<file path="src/rtl/adder4_arb_pkg.sv">
// adder4_arb_pkg
// Shared types and constants for the two-requester adder4 arbiter.
//   state_t  : controller state (IDLE / RESP)
//   REQ0/REQ1: requester identifiers, also used as the round-robin pointer value
//   NUM_REQ  : number of requesters sharing the adder
package adder4_arb_pkg;

  typedef enum logic {
    IDLE = 1'b0,
    RESP = 1'b1
  } state_t;

  localparam logic REQ0    = 1'b0;
  localparam logic REQ1    = 1'b1;
  localparam int   NUM_REQ = 2;

endpackage

</file>
<file path="src/rtl/adder4.sv">
// adder4
// 4-bit ripple adder datapath: {cout, sum} = a + b + cin.
//   a, b : 4-bit operands
//   cin  : carry-in
//   sum  : 4-bit sum
//   cout : carry-out
module adder4 (
  input  logic [3:0] a,
  input  logic [3:0] b,
  input  logic       cin,
  output logic [3:0] sum,
  output logic       cout
);

  assign {cout, sum} = {1'b0, a} + {1'b0, b} + {4'b0000, cin};

endmodule

</file>
<file path="src/rtl/adder4_arb_rr_arb2.sv">
// adder4_rr_arb2
// Pure-combinational two-way round-robin grant.
//   valid0, valid1 : requests
//   last           : requester granted most recently; the other one wins a tie
//   enable         : grants are only issued while enabled
//   grant0, grant1 : one-hot (or zero) grant
module adder4_rr_arb2
  import adder4_arb_pkg::*;
(
  input  logic valid0,
  input  logic valid1,
  input  logic last,
  input  logic enable,
  output logic grant0,
  output logic grant1
);

  assign grant0 = enable & valid0 & (~valid1 | (last == REQ1));
  assign grant1 = enable & valid1 & (~valid0 | (last == REQ0));

endmodule

</file>
<file path="src/rtl/adder4_arb.sv">
// adder4_arb
// Shares one adder4 between two requesters. A round-robin arbiter picks an
// operand set in IDLE; the result is registered and held on the owner's
// response channel until it is taken. Saturating grant counters per requester.
//   clk, rst                      : clock, synchronous active-high reset
//   reqN_valid/ready/a/b/cin      : operand channel of requester N
//   rspN_valid/ready              : response handshake of requester N
//   rsp_sum, rsp_cout             : registered result, shared by both channels
//   busy                          : high while a result is held (RESP)
//   cnt0, cnt1                    : saturating grant counters
//
// state | meaning
// IDLE  | no result held, arbiter may grant
// RESP  | result held for owner, waiting for owner's rsp ready
module adder4_arb
  import adder4_arb_pkg::*;
#(
  parameter int FIRST_PRIO = 0,
  parameter int CNT_W      = 8
) (
  input  logic             clk,
  input  logic             rst,
  input  logic             req0_valid,
  output logic             req0_ready,
  input  logic [3:0]       req0_a,
  input  logic [3:0]       req0_b,
  input  logic             req0_cin,
  input  logic             req1_valid,
  output logic             req1_ready,
  input  logic [3:0]       req1_a,
  input  logic [3:0]       req1_b,
  input  logic             req1_cin,
  output logic             rsp0_valid,
  input  logic             rsp0_ready,
  output logic             rsp1_valid,
  input  logic             rsp1_ready,
  output logic [3:0]       rsp_sum,
  output logic             rsp_cout,
  output logic             busy,
  output logic [CNT_W-1:0] cnt0,
  output logic [CNT_W-1:0] cnt1
);

  // Pointer reset so that FIRST_PRIO wins the first tie.
  localparam logic LAST_RST = (FIRST_PRIO == 0) ? REQ1 : REQ0;

  state_t             state, state_nxt;
  logic               last;
  logic               owner;
  logic [NUM_REQ-1:0] grant;
  logic               accept;
  logic               sel;
  logic               rsp_taken;
  logic [3:0]         op_a, op_b;
  logic               op_cin;
  logic [3:0]         add_sum;
  logic               add_cout;

  adder4_rr_arb2 u_arb (
    .valid0 (req0_valid),
    .valid1 (req1_valid),
    .last   (last),
    .enable (state == IDLE),
    .grant0 (grant[REQ0]),
    .grant1 (grant[REQ1])
  );

  assign accept    = (req0_valid & req0_ready) | (req1_valid & req1_ready);
  assign sel       = grant[REQ1] ? REQ1 : REQ0;
  // Only the owner's ready can retire the held result.
  assign rsp_taken = (owner == REQ1) ? rsp1_ready : rsp0_ready;

  always_comb begin
    op_a   = req0_a;
    op_b   = req0_b;
    op_cin = req0_cin;
    if (sel == REQ1) begin
      op_a   = req1_a;
      op_b   = req1_b;
      op_cin = req1_cin;
    end
  end

  adder4 u_add (
    .a    (op_a),
    .b    (op_b),
    .cin  (op_cin),
    .sum  (add_sum),
    .cout (add_cout)
  );

  // FSM: state register
  always_ff @(posedge clk) begin
    if (rst) state <= IDLE;
    else     state <= state_nxt;
  end

  // FSM: next state
  always_comb begin
    state_nxt = state;
    case (state)
      IDLE:    if (accept)    state_nxt = RESP;
      RESP:    if (rsp_taken) state_nxt = IDLE;
      default: state_nxt = IDLE;
    endcase
  end

  // FSM: outputs
  always_comb begin
    req0_ready = grant[REQ0];
    req1_ready = grant[REQ1];
    busy       = (state == RESP);
    rsp0_valid = (state == RESP) & (owner == REQ0);
    rsp1_valid = (state == RESP) & (owner == REQ1);
  end

  // Result register, ownership, pointer and grant counters
  always_ff @(posedge clk) begin
    if (rst) begin
      rsp_sum  <= 4'h0;
      rsp_cout <= 1'b0;
      owner    <= REQ0;
      last     <= LAST_RST;
      cnt0     <= '0;
      cnt1     <= '0;
    end else if (accept) begin
      rsp_sum  <= add_sum;
      rsp_cout <= add_cout;
      owner    <= sel;
      last     <= sel;
      if (sel == REQ0 && cnt0 != '1) cnt0 <= cnt0 + 1'b1;
      if (sel == REQ1 && cnt1 != '1) cnt1 <= cnt1 + 1'b1;
    end
  end

endmodule

</file>
<file path="config.mk">
export PLATFORM = asap7
export DESIGN_NAME = adder4_arb
export DESIGN_NICKNAME = d
export VERILOG_FILES = /design/src/rtl/adder4_arb_pkg.sv /design/src/rtl/adder4.sv /design/src/rtl/adder4_arb_rr_arb2.sv /design/src/rtl/adder4_arb.sv
export SDC_FILE = /design/constraint.sdc
export NUM_CORES = 1
export LEC_CHECK = 0
export BUFFER_PORTS_ARGS = -buffer_cell BUFx2_ASAP7_75t_R
export CAP_MARGIN = 20
export CORE_ASPECT_RATIO = 2
export CORE_MARGIN = 1.2
export CORE_UTILIZATION = 40
export CORNER = TC
export CTS_CLUSTER_SIZE = 14
export DETAILED_ROUTE_END_ITERATION = 8
export GPL_TIMING_DRIVEN = 1
export PLACE_DENSITY = 0.66
export SYNTH_ARGS = -nofsm -noshare
export SYNTH_HDL_FRONTEND = slang
export SYNTH_HIERARCHICAL = 1
export SYNTH_MINIMUM_KEEP_SIZE = 0
export SYNTH_SLANG_ARGS = --single-unit
</file>
<file path="constraint.sdc">
# times in ps, capacitances in fF
create_clock -name clk -period 880 [get_ports clk]
set_input_delay 44 -clock clk [delete_from_list [all_inputs] [get_ports clk]]
set_output_delay 44 -clock clk [all_outputs]
set_load 5 [all_outputs]
</file>
==> results summary <==
After synthesis, the cell types taking the most area are DFFHQNx1_ASAP7_75t_R (34%), AO21x1_ASAP7_75t_R (7.7%), OA211x2_ASAP7_75t_R (7.4%). The H-tree depth is 1. The largest net degree at the start of global routing came out at 21. From left edge to right edge, the die measures 7.47 µm. The signal on the critical path passes through INVx1 > NAND2x1 > AND3x2 > INVx1 > AO21x1 > FAx1 > INVx3 > FAx1 > INVx1 > MAJx2 > MAJx2 > OR2x2 > OA211x2. The mean post-synth cell area came out at 0.119 µm².

The number of cells in the finished layout apart from fillers is 291. Across the run, the number of max-cap violations was 0. The count of distinct cell types in the synthesized netlist came out at 29. Cell internal power was estimated by the tool at 50.3 µW. Summed over all failing endpoints, the final setup total negative slack is 0 ps. The maximum clock frequency came out at 2.25 GHz.

At the end of routability-driven placement, the weighted congestion stood at 0.539. The share of total power in sequential cells came out at 47.7%. The number of antenna diodes is 0. The number of remaining DRC errors is 0. For the pin with the worst max-slew slack, the measured transition is 100 ps. The data arrival at the endpoint of the critical path came out at 492 ps.

In this run the most critical hold path is launched from rst. Setup slack on the worst reg-to-reg path comes out at 436 ps. The switching component of the power came out at 24.0 µW. The endpoint of the lowest-slack register-to-register path is rsp_cout. Summed over all instances, the cell type with the most area after synthesis is DFFHQNx1_ASAP7_75t_R. The number of synthesized register bits came out at 24. CTS placed an instance of BUFx2_ASAP7_75t_R at the clock tree root.

The total buffers and inverters traversed by the critical path came out at 4. The wire length reported by the detailed router is 450 µm. The synthesis-to-layout area growth is 26.5%. The remaining global-route overflow came out at 0. The setup clock skew after layout came out at 4.59 ps. The die covers 93.6 µm².

The number of hold buffers added after CTS is 0. Dividing the detail-routed wire length by the instance count gives 1.55 µm. The worst register-to-register path begins at last. The cell depth of the worst flop-to-flop path is 13. Of the total power, the clock network draws 17.5%. The worst-case headroom to the max-slew limit is 68.7%. The post-CTS setup buffer count is 0. The number of vias per cell came out at 5.65. For this design, the slowest cell found on the critical path is AND3x2_ASAP7_75t_R. The half-perimeter wire length after detailed placement came out at 381 µm. The row count came out at 36. The hold-critical path endpoint is cnt1[7]. The cell area that synthesis handed to floorplanning was 20.6 µm².

The area of the core came out at 48.8 µm². For this run, asynchronously set or reset flops after synthesis account for 0%. The power per cell area came out at 2860 mW/mm².

STA classifies the critical path endpoint as a flip-flop. Setup repair after global routing left no endpoint under its margin. The worst hold slack came out at 16.8 ps. The aggregate global-route resource usage is 6.09%. The number of max-slew violations in the final report came out at 0. Post-CTS repair changed the size of 0 cells. The TritonCTS sink count came out at 24. Along the worst path, the maximum fanout reaches 20.

The detailed-router iteration count before antenna repair came out at 2. The total placed cells including tap cells came out at 288. Net switching is 32.3% of the power. Per report_power, the combinational group accounts for 34.9% of the total. The total via count after detailed routing came out at 1643. The flow ran to the end, and the final reports show no timing, DRC or antenna violations.

The source-to-sink clock delay at the later pin of the worst-skew pair is 49 ps. IR analysis of the VDD net gives a maximum drop of 0.00101 V. The proportion of netlist area held by the largest area contributor is 34.0%. The worst setup path is launched from a flip-flop. The worst path required time came out at 928 ps. By instance count, the cell type seen most on the critical path is INVx1_ASAP7_75t_R. The net count after synthesis came out at 199. The final setup violation count came out at 0. The number of hold violations in the final report was 0. The leakage power of the design is 0.0219 µW. Synthesis produced a netlist whose cell count is 173. The antenna violation net count after detailed routing is 0. The dominant cell by count in the synthesized netlist is INVx1_ASAP7_75t_R. The post-synthesis sequential area ratio is 34.0%. The type of the worst min-delay path is input port to flip-flop.

The total of buffers placed on input and output ports is 49. The CTS tree is built. The number of global-route vias before repair came out at 1637. By count the netlist is led by INVx1_ASAP7_75t_R (32), DFFHQNx1_ASAP7_75t_R (24), AO21x1_ASAP7_75t_R (18), OA211x2_ASAP7_75t_R (13), AND2x2_ASAP7_75t_R (12). The first global-routing pass estimated 742 µm of wire. The number of filler instances in the final layout came out at 308.

The clock slew seen by the registers of the worst setup and hold paths is 40 ps. The ratio of cells with drive above 1 in the final layout came out at 44.3%. The final cycle utilization of the critical path came out at 50.4%. The cell count of the worst hold path came out at 2. The clock period could shrink to 444 ps. The detailed router finished its first iteration with 32 violations. The Yosys step of the flow raised 34 warnings. The overall die height is 12.5 µm. The setup path with the least slack is of type flip-flop to flip-flop.

The total clock buffers created by CTS came out at 3. The longest individual stage delay on the worst path came out at 58 ps. The final net count is 247. The maximum clock path buffer count is 2. Once the floorplan was initialized, standard cells occupied 42.1% of the core. Among all flip-flop cells after synthesis, the most frequent one is DFFHQNx1_ASAP7_75t_R.

Grouping stages by cell kind, the critical path spends the most delay in adder cells. Pin placement for this block handled 50 I/O pins.
flip-flops by register name (all words and copies together), names as in the netlist:
| register | cells |
|---|---|
| rsp_cout | 1 |
| cnt0 | 8 |
| busy | 1 |
| cnt1 | 8 |
| rsp_sum | 4 |
| owner | 1 |
| last | 1 |
final cells by class:
| cell class | count | area [µm²] | area share (%) |
|---|---|---|---|
| Tap cell | 72 | 2.10 | 8.08 |
| Inverter | 33 | 1.47 | 5.66 |
| Multi-Input combinational cell | 110 | 11.6 | 44.8 |
| Clock buffer | 3 | 0.219 | 0.841 |
| Sequential cell | 24 | 7.00 | 26.9 |
| Timing Repair Buffer | 49 | 3.57 | 13.7 |
worst max-delay path by stage:
| stage | startpoint | end | slack (ps) | depth (start not counted) |
|---|---|---|---|---|
| 2_1_floorplan | last | rsp_cout | 453 | 15 |
| 3_3_place_gp | req0_valid | rsp_cout | 431 | 13 |
| 3_5_place_dp | req0_valid | rsp_cout | 428 | 13 |
| 4_1_cts | last | rsp_cout | 433 | 13 |
| 5_1_grt | last | rsp_cout | 412 | 13 |
| 6_report | last | rsp_cout | 436 | 13 |
worst reg2reg max path, stage by stage (launching register included):
cell and delay (ps):
DFFHQNx1_ASAP7_75t_R 57, INVx1_ASAP7_75t_R 15, NAND2x1_ASAP7_75t_R 13, AND3x2_ASAP7_75t_R 58, INVx1_ASAP7_75t_R 52, AO21x1_ASAP7_75t_R 41
FAx1_ASAP7_75t_R 34, INVx3_ASAP7_75t_R 14, FAx1_ASAP7_75t_R 30, INVx1_ASAP7_75t_R 17, MAJx2_ASAP7_75t_R 30, MAJx2_ASAP7_75t_R 27
OR2x2_ASAP7_75t_R 22, OA211x2_ASAP7_75t_R 34
power groups by stage:
stage / registers [µW] / clock network (µW) / logic, µW
after detailed placement: 36.9 / 0 / 26.0
after floorplan: 36.8 / 0 / 21.0
final: 35.4 / 13.0 / 25.9
after global routing: 35.5 / 13.8 / 27.2
after CTS: 35.4 / 13.1 / 26.1
after global placement: 36.9 / 0 / 26.0
placed cells by master (no fill, tap or decap), types with 2 or more instances in the layout:
cell / count
XNOR2x2_ASAP7_75t_R: 2
BUFx2_ASAP7_75t_R: 52
AO221x1_ASAP7_75t_R: 2
OR2x2_ASAP7_75t_R: 6
AND5x1_ASAP7_75t_R: 2
FAx1_ASAP7_75t_R: 2
NAND2x1_ASAP7_75t_R: 8
OR5x1_ASAP7_75t_R: 3
OA21x2_ASAP7_75t_R: 3
OR4x1_ASAP7_75t_R: 5
AND2x2_ASAP7_75t_R: 12
AOI21x1_ASAP7_75t_R: 7
NOR2x1_ASAP7_75t_R: 6
OR3x1_ASAP7_75t_R: 6
OA211x2_ASAP7_75t_R: 13
DFFHQNx1_ASAP7_75t_R: 24
AND3x1_ASAP7_75t_R: 4
AO21x1_ASAP7_75t_R: 18
MAJx2_ASAP7_75t_R: 4
INVx1_ASAP7_75t_R: 32
kinds of logic (layout without fill, tap and decap cells):
group	after synthesis	after routing	share of synthesized area, %
flops	24	24	34.0
buf+inv	39	85	9.36
xor+xnor	4	4	3.19
fa+ha+maj	6	6	4.54
simple gates	54	54	24.3
compound gates	46	46	24.6
metal layers:
layer	wire (µm)	track usage (%)	up-vias
M1	-	-	675
M2	141	9.95	868
M7	0	0	-
M5	23	2.51	0
M3	242	14.0	76
M4	43	3.11	24
M6	0	0	0
through the flow:
stage / setup slack, ps / total power (µW) / utilization [%] / instance area [µm²]
2_1_floorplan: 453 / 57.8 / - / 20.6
3_3_place_gp: 431 / 62.9 / 52.8 / 25.8
5_1_grt: 412 / 76.5 / 53.3 / 26.0
4_1_cts: 433 / 74.7 / 53.3 / 26.0
6_report: 436 / 74.3 / 53.3 / 26.0
3_5_place_dp: 428 / 63.0 / 52.8 / 25.8
Note: power is estimated with default switching activity, not from simulation.
